## config.mk

```make
export PLATFORM = asap7
export DESIGN_NAME = event_window_counter
export DESIGN_NICKNAME = d
export VERILOG_FILES = /design/src/rtl/event_window_pkg.sv /design/src/rtl/evcnt_out_reg.sv /design/src/rtl/event_window_counter.sv
export SDC_FILE = /design/constraint.sdc
export NUM_CORES = 1
export LEC_CHECK = 0
export BUFFER_PORTS_ARGS = -buffer_cell BUFx2_ASAP7_75t_R
export CORE_ASPECT_RATIO = 1.1
export CORE_MARGIN = 0.5
export CORE_UTILIZATION = 56
export CORNER = BC
export CTS_CLUSTER_DIAMETER = 30
export DETAILED_ROUTE_END_ITERATION = 12
export GPL_ROUTABILITY_DRIVEN = 0
export PLACE_DENSITY_LB_ADDON = 0.08
export SLEW_MARGIN = 10
export SYNTH_ARGS = -nofsm -noshare
export SYNTH_HDL_FRONTEND = slang
export SYNTH_SLANG_ARGS = --single-unit
```

## constraint.sdc

```tcl
# times in ps, capacitances in fF
create_clock -name clk -period 200 [get_ports clk]
set_input_delay 60 -clock clk [delete_from_list [all_inputs] [get_ports clk]]
set_output_delay 60 -clock clk [all_outputs]
set_load 2 [all_outputs]
```

## src/rtl/event_window_pkg.sv

```systemverilog
`default_nettype none
// ============================================================================
// Module      : event_window_pkg
// Description : Shared state type and state encodings for the event window
//               counter. The FSM has two states: IDLE (no window open) and
//               RUN (a window is being timed and pulses are accumulated).
// Macros      : none (EVCNT_SAT_EN is consumed by event_window_counter)
// Revision    : 1.0 - initial release
// ============================================================================
package event_window_pkg;

  // Explicit encodings kept as 1-bit constants so that older flows can
  // reference the raw state values directly.
  localparam logic [0:0] c_ST_IDLE = 1'b0;
  localparam logic [0:0] c_ST_RUN  = 1'b1;

  typedef enum logic [0:0] {
    IDLE = c_ST_IDLE,
    RUN  = c_ST_RUN
  } state_e;

endpackage : event_window_pkg
`default_nettype wire

```

## src/rtl/evcnt_out_reg.sv

```systemverilog
`default_nettype none
// ============================================================================
// Module      : evcnt_out_reg
// Description : One-deep valid/ready holding register for window counts.
//               A load always wins; if it replaces a result the consumer has
//               not taken in the same cycle, the sticky ovf flag is raised.
// Ports       : clk, arstn        - clock, async active-low reset
//               load, load_data   - new window result strobe and value
//               cnt_ready         - consumer accept
//               cnt_data          - held result
//               cnt_valid         - held result not yet consumed
//               ovf               - sticky: an unconsumed result was lost
// Revision    : 1.0 - initial release
// ============================================================================
module evcnt_out_reg #(
  parameter int CNT_W = 8
) (
  input  logic             clk,
  input  logic             arstn,
  input  logic             load,
  input  logic [CNT_W-1:0] load_data,
  input  logic             cnt_ready,
  output logic [CNT_W-1:0] cnt_data,
  output logic             cnt_valid,
  output logic             ovf
);

  logic [CNT_W-1:0] r_data;
  logic             r_valid;
  logic             r_ovf;

  always_ff @(posedge clk or negedge arstn) begin
    if (!arstn) begin
      r_data  <= '0;
      r_valid <= 1'b0;
      r_ovf   <= 1'b0;
    end else if (load) begin
      r_data  <= load_data;
      r_valid <= 1'b1;
      // Loss only when the old result is still pending and not being
      // accepted on this same edge.
      if (r_valid && !cnt_ready) begin
        r_ovf <= 1'b1;
      end
    end else if (r_valid && cnt_ready) begin
      r_valid <= 1'b0;
    end
  end

  assign cnt_data  = r_data;
  assign cnt_valid = r_valid;
  assign ovf       = r_ovf;

endmodule : evcnt_out_reg
`default_nettype wire

```

## src/rtl/event_window_counter.sv

```systemverilog
`default_nettype none
// ============================================================================
// Module      : event_window_counter
// Description : Counts single-cycle detector pulses over windows of WIN_LEN
//               clock cycles and publishes each window's count through a
//               one-deep valid/ready output register.
// Macros      : EVCNT_SAT_EN - when defined the accumulator saturates at
//               all-ones; otherwise it wraps modulo 2^CNT_W.
// Ports       : clk, arstn  - clock, async active-low reset
//               ev_in       - detector pulse, sampled every cycle
//               win_en      - window enable (level)
//               cnt_data    - count of the last completed window
//               cnt_valid   - cnt_data holds an unconsumed result
//               cnt_ready   - consumer accept
//               ovf         - sticky overwrite flag
// Revision    : 1.0 - initial release
// ============================================================================
module event_window_counter
  import event_window_pkg::*;
#(
  parameter int CNT_W   = 8,
  parameter int WIN_LEN = 16
) (
  input  logic             clk,
  input  logic             arstn,
  input  logic             ev_in,
  input  logic             win_en,
  output logic [CNT_W-1:0] cnt_data,
  output logic             cnt_valid,
  input  logic             cnt_ready,
  output logic             ovf
);

  localparam int                   c_TIMER_W = $clog2(WIN_LEN);
  localparam logic [c_TIMER_W-1:0] c_LAST    = c_TIMER_W'(WIN_LEN - 1);
  localparam logic [c_TIMER_W-1:0] c_ONE     = c_TIMER_W'(1);

  state_e               r_state;
  logic [c_TIMER_W-1:0] r_timer;
  logic [CNT_W-1:0]     r_acc;

  logic                 w_last;
  logic [CNT_W-1:0]     w_sum;

  assign w_last = (r_state == RUN) && (r_timer == c_LAST);

`ifdef EVCNT_SAT_EN
  // Hold at all-ones once reached; further pulses are dropped.
  assign w_sum = (&r_acc) ? r_acc : (r_acc + CNT_W'(ev_in));
`else
  assign w_sum = r_acc + CNT_W'(ev_in);
`endif

  always_ff @(posedge clk or negedge arstn) begin
    if (!arstn) begin
      r_state <= IDLE;
      r_timer <= '0;
      r_acc   <= '0;
    end else begin
      case (r_state)
        IDLE: begin
          r_timer <= '0;
          r_acc   <= '0;
          if (win_en) begin
            r_state <= RUN;
          end
        end
        RUN: begin
          // Window end (result handed to the output register) and abort
          // both restart from zero; only win_en decides whether the next
          // window follows without a gap.
          if (w_last || !win_en) begin
            r_timer <= '0;
            r_acc   <= '0;
            r_state <= win_en ? RUN : IDLE;
          end else begin
            r_timer <= r_timer + c_ONE;
            r_acc   <= w_sum;
          end
        end
        default: begin
          r_state <= IDLE;
          r_timer <= '0;
          r_acc   <= '0;
        end
      endcase
    end
  end

  // The pulse on the final window cycle is folded in through w_sum.
  evcnt_out_reg #(
    .CNT_W (CNT_W)
  ) u_out_reg (
    .clk       (clk),
    .arstn     (arstn),
    .load      (w_last),
    .load_data (w_sum),
    .cnt_ready (cnt_ready),
    .cnt_data  (cnt_data),
    .cnt_valid (cnt_valid),
    .ovf       (ovf)
  );

endmodule : event_window_counter
`default_nettype wire
```

Word level (Yosys, flattened, before mapping):

Cells that the tools add are included.

* logic and storage cells: 27
* memory bits (writable): 0
* output and inout bits: 10
* input bits: 5
* bits in registers: 23
* memory bits (read-only): 0
* memories kept: 0
* latch bits: 0

* add/sub/neg operators: 2
* shifts and indexed selects: 0
* div/mod/pow operators: 0
* reductions and logical operators: 8
* muxes and demuxes: 9
* multipliers: 0
* equal/unequal tests: 1
* magnitude comparators: 0
* bitwise gates (word level): 1

Operators by type and width (count)
* one-hot mux 8 bit (2 select lines): 1
* adder 8 x 1 -> 8 bit: 1
* 2-to-1 mux 8 bit: 1
* one-hot mux 4 bit (2 select lines): 1
* adder 4 x 1 -> 4 bit, second input constant: 1
* == test 4 bit, second input constant: 1
* 2-to-1 mux 1 bit: 4
* 2-to-1 mux 4 bit: 1
* logical AND 1 bit: 3
* logical NOT 1 bit: 2
* one-hot mux 1 bit (2 select lines): 1
* AND reduction 2 bit: 1
* nonzero test 2 bit: 1
* logical OR 1 bit: 1
* NOT 1 bit: 1

Depth between registers and ports, before layout:

Gate-level depths: netlist of the first run.

* depth after elaboration: 5
* mapped depth: 4
* mapped depth without buffers: 4

By module:

From an unflattened synthesis of the first run, not the netlist that was laid out.

* cells, all modules: 96
* area total of the unflattened synthesis: 15.834 um^2

Modules (own cells, without submodules)
* event_window_counter: area each 9.156 um^2, times used 1, cells an instance 54, seq. area each 4.928 um^2
* evcnt_out_reg: area each 6.678 um^2, times used 1, cells an instance 42, seq. area each 3.791 um^2

Least setup slack after synthesis of the first run:

No wires, ideal clock.

* kind: flip-flop to flip-flop
* start point: register r_acc[3]
* end point: register r_acc[5]
* library setup time: 14.7 ps
* path buffers: 0
* arrival: 145.6 ps
* period minus slack after synthesis: 160.2 ps
* path slack: 39.8 ps
* required time: 185.3 ps
* cell stages (with the launch flop): 5
* path through: DFFASRHQNx1 OR2x2 OR5x1 XOR2x2 AND2x2

* cells in the longest elaborated chain, start to end: 3

RTL lines
* from (decl): RTL line event_window_counter.sv:40 `logic [CNT_W-1:0] r_acc;`
* from (signal assigned): RTL line event_window_counter.sv:78 `r_acc <= w_sum;`
* adder 8 x 1 -> 8 bit: RTL line event_window_counter.sv:51 `assign w_sum = r_acc + CNT_W'(ev_in);`
* 2-to-1 mux 8 bit: RTL line event_window_counter.sv:72 `if (w_last || !win_en) begin`
* one-hot mux 8 bit (2 select lines): RTL line event_window_counter.sv:60 `case (r_state)`

Every way passes these cells.
A chain may end at the register's enable or synchronous reset.

Worst setup path in the final report of the first run:

* start point: register r_timer[0]
* end point: register u_out_reg.r_data[0] (netlist: u_out_reg.cnt_data[0])

* cells in the longest elaborated chain, start to end: 2

RTL lines
* from (decl): RTL line event_window_counter.sv:39 `logic [c_TIMER_W-1:0] r_timer;`
* from (signal assigned): RTL line event_window_counter.sv:77 `r_timer <= r_timer + c_ONE;`
* == test 4 bit: RTL line event_window_counter.sv:45 `assign w_last = (r_state == RUN) && (r_timer == c_LAST);`
* logical AND 1 bit: RTL line event_window_counter.sv:45
* to (signal assigned): RTL line evcnt_out_reg.sv:38 `r_data <= load_data;`
* to (decl): RTL line evcnt_out_reg.sv:28 `logic [CNT_W-1:0] r_data;`

Every way passes these cells.

==> impl_results.md, run 1 <==
- Slew headroom: 77.79%
- Mapped Avg Cell Area: 0.1592 µm²
- Via/cell ratio: 5.335
- Leading area contributor after synthesis: DFFASRHQNx1
- Largest net degree at the start of global routing: 24
- Type of the worst min-delay path: in -> reg
- Tcrit/Tclk final: 84.72%
- Num ports: 15
- CTS tree: done
- CP max FO: 10
- Setup bufs post-CTS: 0
- Reg2reg start: r_timer[0]$_DFF_PN0_
- Post-cts sizing count: 0
- Hold Crit Start: win_en
- Worst Setup SP: r_timer[0]$_DFF_PN0_
- Area of the die: 38.74 µm²
- Post-Synthesis Cells: 96
- Drt pass-1 iters: 2
- H-tree depth: 1
- Layout Cells excl Fill: 176
- Area of the multi-input gates: 5.861 µm²
- Count of cell types in the netlist: 21
- Remaining routing DRC violations: 0
- I/O Buffers: 14
- NumNets Final: 142
- Critical Path RT: 225 ps
- Wire per inst: 1.256 µm
- Pwr dens: 11910 nW/µm²
- Chip Height: 6.478 µm
- Async set or reset register ratio after synthesis: 100.0%
- Endpoints failing setup: 0
- Overall Global Routing Usage: 8.156%
- Worst vdd ir: 5373 µV
- Sequential area share after synthesis: 57.06%
- Netlist Area Pre-Place: 15.28 µm²
- FF+latch count, synth: 23
- CTS sink count: 23
- Die width: 5.980 µm
- Initial Util: 57.58%
- Crit path kind: reg -> reg
- Layout Skew: 4.050 ps
- RSZ-0062 raised after global routing: no
- # diodes: 0
- Hold Buf Count CTS: 0
- Slew Viols, Final: 0
- Crit path arrival time: 195 ps
- Vias in the first global route: 928
- Max Cap Violations: 0
- Register area: 8.719 µm²
- First-pass GRT wire length: 383 µm
- Antenna Nets Post-Route: 0
- Area Growth Syn to Fin: 23.57%
- Top post-synthesis cells by area: DFFASRHQNx1, AND2x2, AO21x1
- CTS Root Cell: BUFx2
- Placed Cells incl. Taps: 172
- Grt total ovfl: 0
- Clock transition time at the flip-flop clock pins of the worst setup and hold paths: 27 ps
- Critical path launch point type: flip-flop
- Outcome: complete, no violations
- Cell leakage power: 8.487 nW
- Worst Tran Pin Value: 71.08 ps
- Post-synth top flop: DFFASRHQNx1
- First DRT Iteration DRCs: 16
- Rows: 20
- Fmax: 5902 MHz
- Worst-Skew Late Latency: 37 ps
- Post-route setup TNS: 0 ps
- Core area: 26.54 µm²
- Synth top area share: 57.06%
- Crit. End Element: flip-flop
- Clk buf depth: 2
- Number of synthesis warnings: 1
- Share of cells above drive strength 1: 33.82%
- Total CTS buffers: 3
- Routed wire length: 221 µm
- Via count: 939
- DP HPWL: 175.1 µm
- Final min period: 169.4 ps
- Hold Fails Final Rpt: 0
- Fill cells: 135
-- final timing paths --
| path | endpoint | slack, ps | cells after the start |
|---|---|---|---|
| setup reg to reg | u_out_reg.cnt_data[0]$_DFFE_PN0P_ | 31 | 4 |
| max in group asynchronous | r_acc[7]$_DFF_PN0_ | 154 | 1 |
| hold reg to reg | u_out_reg.ovf$_DFFE_PN0P_ | 46 | 2 |
| min in group asynchronous | r_acc[2]$_DFF_PN0_ | 28 | 1 |
| setup / recovery | u_out_reg.cnt_data[0]$_DFFE_PN0P_ | 31 | 4 |
| hold / removal | r_state$_DFF_PN0_ | 24 | 1 |
-- sequential cells by signal, indices dropped and copies added, names as in the netlist --
name and cells:
r_acc 8, r_state 1, r_timer 4, u_out_reg.cnt_data 8, u_out_reg.cnt_valid 1, u_out_reg.ovf 1
-- cells in the mapped netlist (2+ instances only) --
cell and instances:
XOR2x2 4, AND3x1 4, NOR2x1 3, AND2x2 16, AO21x1 10, OR4x1 3
AND4x1 2, DFFASRHQNx1 23, OR2x2 3, XNOR2x2 2, OR5x1 2, INVx1 15
-- metrics by stage --
step / utilization, % / hold WS [ps] / power [W] / area [µm²] / setup slack, ps
6_report: 71.15 / 23.57 / 0.0002249 / 18.88 / 30.55
4_1_cts: 71.15 / 22.62 / 0.0002262 / 18.88 / 30.87
5_1_grt: 71.15 / 21.61 / 0.0002317 / 18.88 / 25.18
2_1_floorplan: - / 43.10 / 0.0001143 / 16.24 / 39.75
3_5_place_dp: 69.45 / 46.15 / 0.0001212 / 18.43 / 18.05
3_3_place_gp: 69.45 / 45.74 / 0.0001210 / 18.43 / 19.79
-- per-layer routing --
layer | track usage (%) | vias up | routed length, µm
M7 | 0 | - | 0
M6 | 0 | 0 | 0
M5 | 3.816 | 0 | 7
M4 | 2.455 | 11 | 12
M3 | 17.07 | 37 | 121
M2 | 16.89 | 525 | 80
M1 | - | 366 | -
-- cells by family after synthesis --
| logic type | after synthesis | synth area share, % |
|---|---|---|
| buffers and inverters | 15 | 4.294 |
| AND/OR/NAND/NOR | 37 | 22.61 |
| XOR/XNOR | 6 | 6.298 |
| other | 1 | 0.2863 |
| AO/OA/AOI/OAI | 14 | 9.447 |
| flip-flops | 23 | 57.06 |
-- worst max-delay path, stage by stage, from the launching register on --
cell and delay, ps:
DFFASRHQNx1 58, OR4x1 36, NOR2x1 31, AND2x2 23, AO21x1 11
-- cells in the final DEF, fill, tap and decap left out, drive strengths merged --
cell type and count:
AND2 16, AND3 5, AND4 2, AO21 10, AO31 1, AOI21 1, BUF 18, DFFASRHQN 23
INV 15, NAND2 1, NOR2 3, NOR3 1, OA21 1, OAI21 1, OR2 3, OR3 1
OR4 3, OR5 2, TIEHI 23, XNOR2 2, XOR2 4
-- area by class of cell --
class                   count  area share [%]
well taps                  40           6.178
multi-input cells          57           31.04
clock buffers               4           2.394
inverters                  15           3.475
repair buffers             14           5.405
flip-flops and latches     23           46.18
tie cells                  23           5.328
-- power breakdown --
part | internal, W | leakage (nW) | switching, W
logic | 0.00000524 | 5.81 | 0.0000121
registers | 0.0000983 | 2.32 | 0.00000243
clock network | 0.0000545 | 0.359 | 0.0000524
No activity file was read; power rests on OpenSTA's default activity.
==> inputs of run 2 (changes only) <==
--- a/config.mk
+++ b/config.mk
@@ -5,10 +5,11 @@
 export SDC_FILE = /design/constraint.sdc
 export NUM_CORES = 1
 export LEC_CHECK = 0
+export ABC_AREA = 1
 export BUFFER_PORTS_ARGS = -buffer_cell BUFx2_ASAP7_75t_R
 export CORE_ASPECT_RATIO = 1.1
 export CORE_MARGIN = 0.5
-export CORE_UTILIZATION = 56
+export CORE_UTILIZATION = 52
 export CORNER = BC
 export CTS_CLUSTER_DIAMETER = 30
 export DETAILED_ROUTE_END_ITERATION = 12
==> constraint.sdc (replaced) <==
# times in ps, capacitances in fF
create_clock -name clk -period 155 [get_ports clk]
set_input_delay 46.5 -clock clk [delete_from_list [all_inputs] [get_ports clk]]
set_output_delay 46.5 -clock clk [all_outputs]
set_load 2 [all_outputs]
==> run 2 against run 1 <==
Compared with the run above: clock power rose by 28%; combinational power rose by 66%; total power rose by 42%.
==> impl_results.md, run 2 <==
- Layout Skew: 3.657 ps
- NumNets Final: 180
- Hold Buf Count CTS: 0
- Vias in the first global route: 958
- Pwr dens: 14330 nW/µm²
- Clock transition time at the flip-flop clock pins of the worst setup and hold paths: 29 ps
- Num ports: 15
- Overall Global Routing Usage: 6.988%
- Slew Viols, Final: 0
- Post-synth top flop: DFFASRHQNx1
- CP max FO: 6
- Core area: 32.08 µm²
- Post-layout util: 69.45%
- DP HPWL: 178 µm
- Commonest non-fill, non-tap cell in the layout: BUFx3
- Sw Share: 27.52%
- Top post-synthesis cells by area: DFFASRHQNx1, NOR2x1, NAND2x1
- Hold Fails Final Rpt: 0
- CP bufs+invs: 1
- # diodes: 0
- CTS Root Cell: BUFx2
- I/O Buffers: 14
- Critical Path RT: 178 ps
- CTS sink count: 23
- Comb pwr share: 9.0%
- Synth cell count leaders: DFFASRHQNx1, INVx1, NOR2x1, NAND2x1, AOI21x1
- Worst-Skew Late Latency: 36 ps
- CP max-delay cell: DFFASRHQNx1
- Die width: 6.477 µm
- Count of cell types in the netlist: 21
- Crit. End Element: flip-flop
- Flop pwr share: 48.1%
- Async set or reset register ratio after synthesis: 100.0%
- Final min period: 152.9 ps
- First-pass GRT wire length: 410 µm
- Post-Synthesis Cells: 118
- Initial Util: 53.50%
- Largest net degree at the start of global routing: 24
- Endpoints failing setup: 0
- Tcrit/Tclk final: 98.64%
- Remaining routing DRC violations: 0
- Number of synthesis warnings: 1
- Pint: 0.0002313 W
- Delay-heaviest family, CP: flip-flops
- Most frequent cells in the layout: BUFx3, DFFASRHQNx1, TIEHIx1
- Max Cap Violations: 0
- Netlist Area Pre-Place: 17.16 µm²
- Critical path launch point type: flip-flop
- Synth top area share: 50.81%
- Post-route setup slack: 2.105 ps
- Crit path arrival time: 175 ps
- Slew headroom: 77.66%
- Critical Path Max Stage Delay: 53 ps
- Clk buf depth: 2
- Via/cell ratio: 4.766
- First DRT Iteration DRCs: 3
- Fmax: 6540 MHz
- Drt pass-1 iters: 2
- CTS tree: done
- Grt total ovfl: 0
- Crit path kind: reg -> reg
- H-tree depth: 1
- FF+latch count, synth: 23
- CP Cell Sequence: NOR2x2 > AND4x1 > BUFx3 > NOR2x1 > AOI21x1
- RSZ-0062 raised after global routing: yes
- Leading area contributor after synthesis: DFFASRHQNx1
- Outcome: complete, no violations
- Most common cell in the synthesized netlist: DFFASRHQNx1
- Type of the worst min-delay path: in -> reg
- Chip Height: 7.025 µm
- Share of cells above drive strength 1: 27.59%
- Total CTS buffers: 3
- Routed wire length: 230 µm
- Area Growth Syn to Fin: 29.82%
- Pre-CTS setup slack: -0.9611 ps
- Sequential area share after synthesis: 50.81%
- Power share of the clock group: 42.9%
- Rows: 22
- Final hold slack: 8.049 ps
- Worst vdd ir: 9358 µV
- Area of the die: 45.50 µm²
- Wire per inst: 1.055 µm
- Antenna Nets Post-Route: 0
- Switch Pwr: 0.00008783 W
- Worst Tran Pin Value: 71.50 ps
- Mapped Avg Cell Area: 0.1454 µm²
- Via count: 1039
- Cell leakage power: 12.54 nW
==> run 2: cell types whose count changed after synthesis, sizes merged, moves of 2 or more <==
cell	change
AND2	-15
AO21	-6
AOI21	+8
BUF	+3
INV	+8
NAND2	+14
NOR2	+21
OAI21	+3
OR2	-2
OR4	-3
OR5	-2
==> run 2: worst paths after layout <==
| kind | startpoint | to | slack [ps] | depth (start not counted) |
|---|---|---|---|---|
| max | r_timer[0]$_DFF_PN0_ | u_out_reg.cnt_data[6]$_DFFE_PN0P_ | 2 | 5 |
| min | win_en | r_state$_DFF_PN0_ | 8 | 1 |
| max reg2reg | r_timer[0]$_DFF_PN0_ | u_out_reg.cnt_data[6]$_DFFE_PN0P_ | 2 | 5 |
| min reg2reg | r_timer[3]$_DFF_PN0_ | r_timer[3]$_DFF_PN0_ | 41 | 1 |
| max in group asynchronous | arstn | u_out_reg.cnt_data[3]$_DFFE_PN0P_ | 122 | 1 |
| min in group asynchronous | arstn | u_out_reg.cnt_data[1]$_DFFE_PN0P_ | 17 | 1 |
==> run 2: logic make-up after synthesis <==
kind of cell / share of synthesized area [%]
xor+xnor: 3.738
simple gates: 25.49
flops: 50.81
compound gates: 10.88
buf+inv: 8.836
other cells: 0.2549
==> run 2: power by group through the flow <==
stage	logic, W	clock network (W)	registers [W]
final	0.0000288	0.000137	0.000153
after global routing	0.0000308	0.000145	0.000154
after CTS	0.0000283	0.000140	0.000154
after detailed placement	0.0000282	0	0.000159
after global placement	0.0000281	0	0.000159
after floorplan	0.0000167	0	0.000159
==> run 2: timing repair <==
item,4_1_cts,5_1_grt
setup buffers,2,10
resized for setup,1,7
cloned,0,0
endpoints found under the setup margin,2,15
==> run 2: routing by layer <==
metal  vias to the layer above  GRT usage, %  wire length (µm)
M1                         439             -                 -
M7                           -             0                 0
M5                           0         2.715                 7
M3                          30         14.26               117
M4                          11         1.301                11
M6                           0             0                 0
M2                         559         16.06                93
==> run 2: final cells by class <==
| type | instances | area (µm²) |
|---|---|---|
| clock buffer | 4 | 0.4520 |
| fill | 164 | 9.798 |
| inverter | 23 | 1.035 |
| multi-input combinational | 68 | 6.882 |
| sequential | 23 | 8.719 |
| tap | 44 | 1.283 |
| tie | 23 | 1.006 |
| timing repair buffer | 33 | 2.901 |
==> run 2: worst reg2reg max path, stage by stage (launching register included) <==
cell         delay (ps)
DFFASRHQNx1          53
NOR2x2               14
AND4x1               28
BUFx3                22
NOR2x1               13
AOI21x1              10
==> run 2: stage by stage <==
step	TNS, ps	area (µm²)	std cells	total power, W
floorplan	0	18.12	140	0.0001753
global placement	0	20.66	202	0.0001866
detailed placement	-1.645	20.66	202	0.0001868
CTS	0	21.30	208	0.0003217
global route	-6.269	22.28	218	0.0003295
finish	0	22.28	218	0.0003191
==> inputs of run 3 (changes only) <==
--- a/config.mk
+++ b/config.mk
@@ -15,6 +15,7 @@
 export DETAILED_ROUTE_END_ITERATION = 12
 export GPL_ROUTABILITY_DRIVEN = 0
 export PLACE_DENSITY_LB_ADDON = 0.08
+export SETUP_SLACK_MARGIN = 15.0
 export SLEW_MARGIN = 10
 export SYNTH_ARGS = -nofsm -noshare
 export SYNTH_HDL_FRONTEND = slang
==> run 3 against run 2 <==
Compared with the run above: sequential share of layout area shrank 3.8 points; first-iteration DRC count is 130% higher; clock power is 26% lower; maximum frequency is 0.57% lower; flip-flop and latch count did not move; clock-buffer cell count did not move; die area stayed put; hold slack improved by 0.50 ps; combinational power rose by 12%; global-route usage grew 1.4 points; critical path type is now reg -> out.
==> impl_results.md, run 3 (synthesis results as in run 2) <==
- Tcrit/Tclk final: 99.21%
- Via/cell ratio: 4.932
- Reg2Reg Depth: 5
- CP max-delay cell: DFFASRHQNx1
- RSZ-0062 raised after global routing: yes
- Area Growth Syn to Fin: 43.58%
- Grt total ovfl: 0
- Post-layout util: 76.82%
- Delay-heaviest family, CP: flip-flops
- First-pass GRT wire length: 477 µm
- Layout Cells excl Fill: 236
- Worst path depth: 2
- Clk buf depth: 2
- Share of cells above drive strength 1: 41.67%
- Worst-Skew Late Latency: 35 ps
- CTS tree: done
- Area of the die: 45.50 µm²
- Most frequent cells in the layout: BUFx3, DFFASRHQNx1, TIEHIx1
- Crit path kind: reg -> out
- Detail Route M4 WL: 17 µm
- DR WL M3: 166 µm
- Total CTS buffers: 3
- CP bufs+invs: 2
- Clock transition time at the flip-flop clock pins of the worst setup and hold paths: 28 ps
- Outcome: complete, no violations
- Post-route setup TNS: 0 ps
- CP max FO: 2
- Layout Skew: 3.001 ps
- Critical Path RT: 109 ps
- Antenna Nets Post-Route: 0
- Placed Cells incl. Taps: 201
- Chip Height: 7.025 µm
- Pwr dens: 11640 nW/µm²
- CTS sink count: 23
- Die width: 6.477 µm
- Max Cap Violations: 0
- Vias in the first global route: 1158
- Rows: 22
- Drt pass-1 iters: 3
- Pre-CTS setup slack: -2.006 ps
- Slew headroom: 76.57%
- Endpoints failing setup: 0
- Remaining routing DRC violations: 0
- Core area: 32.08 µm²
- # diodes: 0
- DP HPWL: 181.8 µm
- Hold depth: 1
- Hold Fails Final Rpt: 0
- Final min period: 153.8 ps
- Crit. End Element: primary output
- Commonest non-fill, non-tap cell in the layout: BUFx3
- Critical path launch point type: flip-flop
- Crit path arrival time: 107 ps
- CTS Root Cell: BUFx2
- Overall Global Routing Usage: 8.384%
- Routed wire length: 288 µm
- First DRT Iteration DRCs: 7
- Fmax: 6503 MHz
- WL M2: 98 µm
- Final hold slack: 8.549 ps
- Post-route setup slack: 1.228 ps
- Worst vdd ir: 7265 µV
- H-tree depth: 1
- Type of the worst min-delay path: in -> reg
- Slew Viols, Final: 0
- Largest net degree at the start of global routing: 24
- NumNets Final: 198
- Worst Tran Pin Value: 74.98 ps
- CP Cell Sequence: INVx1 > BUFx3
- Cell leakage power: 15.60 nW
- Initial Util: 53.50%
- Num ports: 15
- I/O Buffers: 14
- Wire per inst: 1.220 µm
- Via count: 1164
- Critical Path Max Stage Delay: 48 ps
- Hold Buf Count CTS: 0
==> run 3: report_power, final <==
| part | leakage [nW] | switching [W] | internal, W | total (W) |
|---|---|---|---|---|
| Sequential | 2.57 | 0.00000205 | 0.000151 | 0.000154 |
| Combinational | 12.9 | 0.0000208 | 0.0000115 | 0.0000323 |
| Clock | 0.174 | 0.0000664 | 0.0000347 | 0.000101 |
| Total | 15.6 | 0.0000893 | 0.000198 | 0.000287 |
==> run 3: cell type report <==
| class | count | area [µm²] |
|---|---|---|
| timing repair buffer | 51 | 4.636 |
| multi-input combinational | 68 | 7.655 |
| tap | 44 | 1.283 |
| sequential | 23 | 8.719 |
| tie | 23 | 1.006 |
| clock buffer | 4 | 0.2916 |
| inverter | 23 | 1.050 |
| fill | 173 | 7.436 |
==> run 3: repair_timing <==
item | in CTS | in global routing
gates resized for setup | 24 | 5
setup buffers | 17 | 12
setup endpoints to repair | 28 | 28
cloned | 2 | 0
pin swaps | 8 | 7
==> run 3: final timing paths <==
check | start | slack (ps) | to
worst max-delay path | u_out_reg.cnt_valid$_DFFE_PN0P_ | 1 | cnt_valid
worst min-delay path | win_en | 9 | r_state$_DFF_PN0_
worst max register to register | r_timer[0]$_DFF_PN0_ | 3 | u_out_reg.cnt_data[7]$_DFFE_PN0P_
worst min register to register | r_timer[3]$_DFF_PN0_ | 41 | r_timer[3]$_DFF_PN0_
max in group asynchronous | arstn | 120 | r_acc[7]$_DFF_PN0_
min in group asynchronous | arstn | 15 | r_acc[2]$_DFF_PN0_
==> run 3: metal layers <==
metal / GRT usage (%) / part of all wire, %
M7: 0 / 0
M6: 0 / 0
M5: 2.434 / 2.1
M4: 2.323 / 5.9
M3: 18.52 / 58
M2: 17.49 / 34
==> run 3: stage by stage <==
stage | cell area [µm²] | power (W)
2_1_floorplan | 18.15 | 0.0001756
3_3_place_gp | 20.63 | 0.0001872
3_5_place_dp | 20.63 | 0.0001875
4_1_cts | 23.34 | 0.0002873
5_1_grt | 24.64 | 0.0002948
6_report | 24.64 | 0.0002869
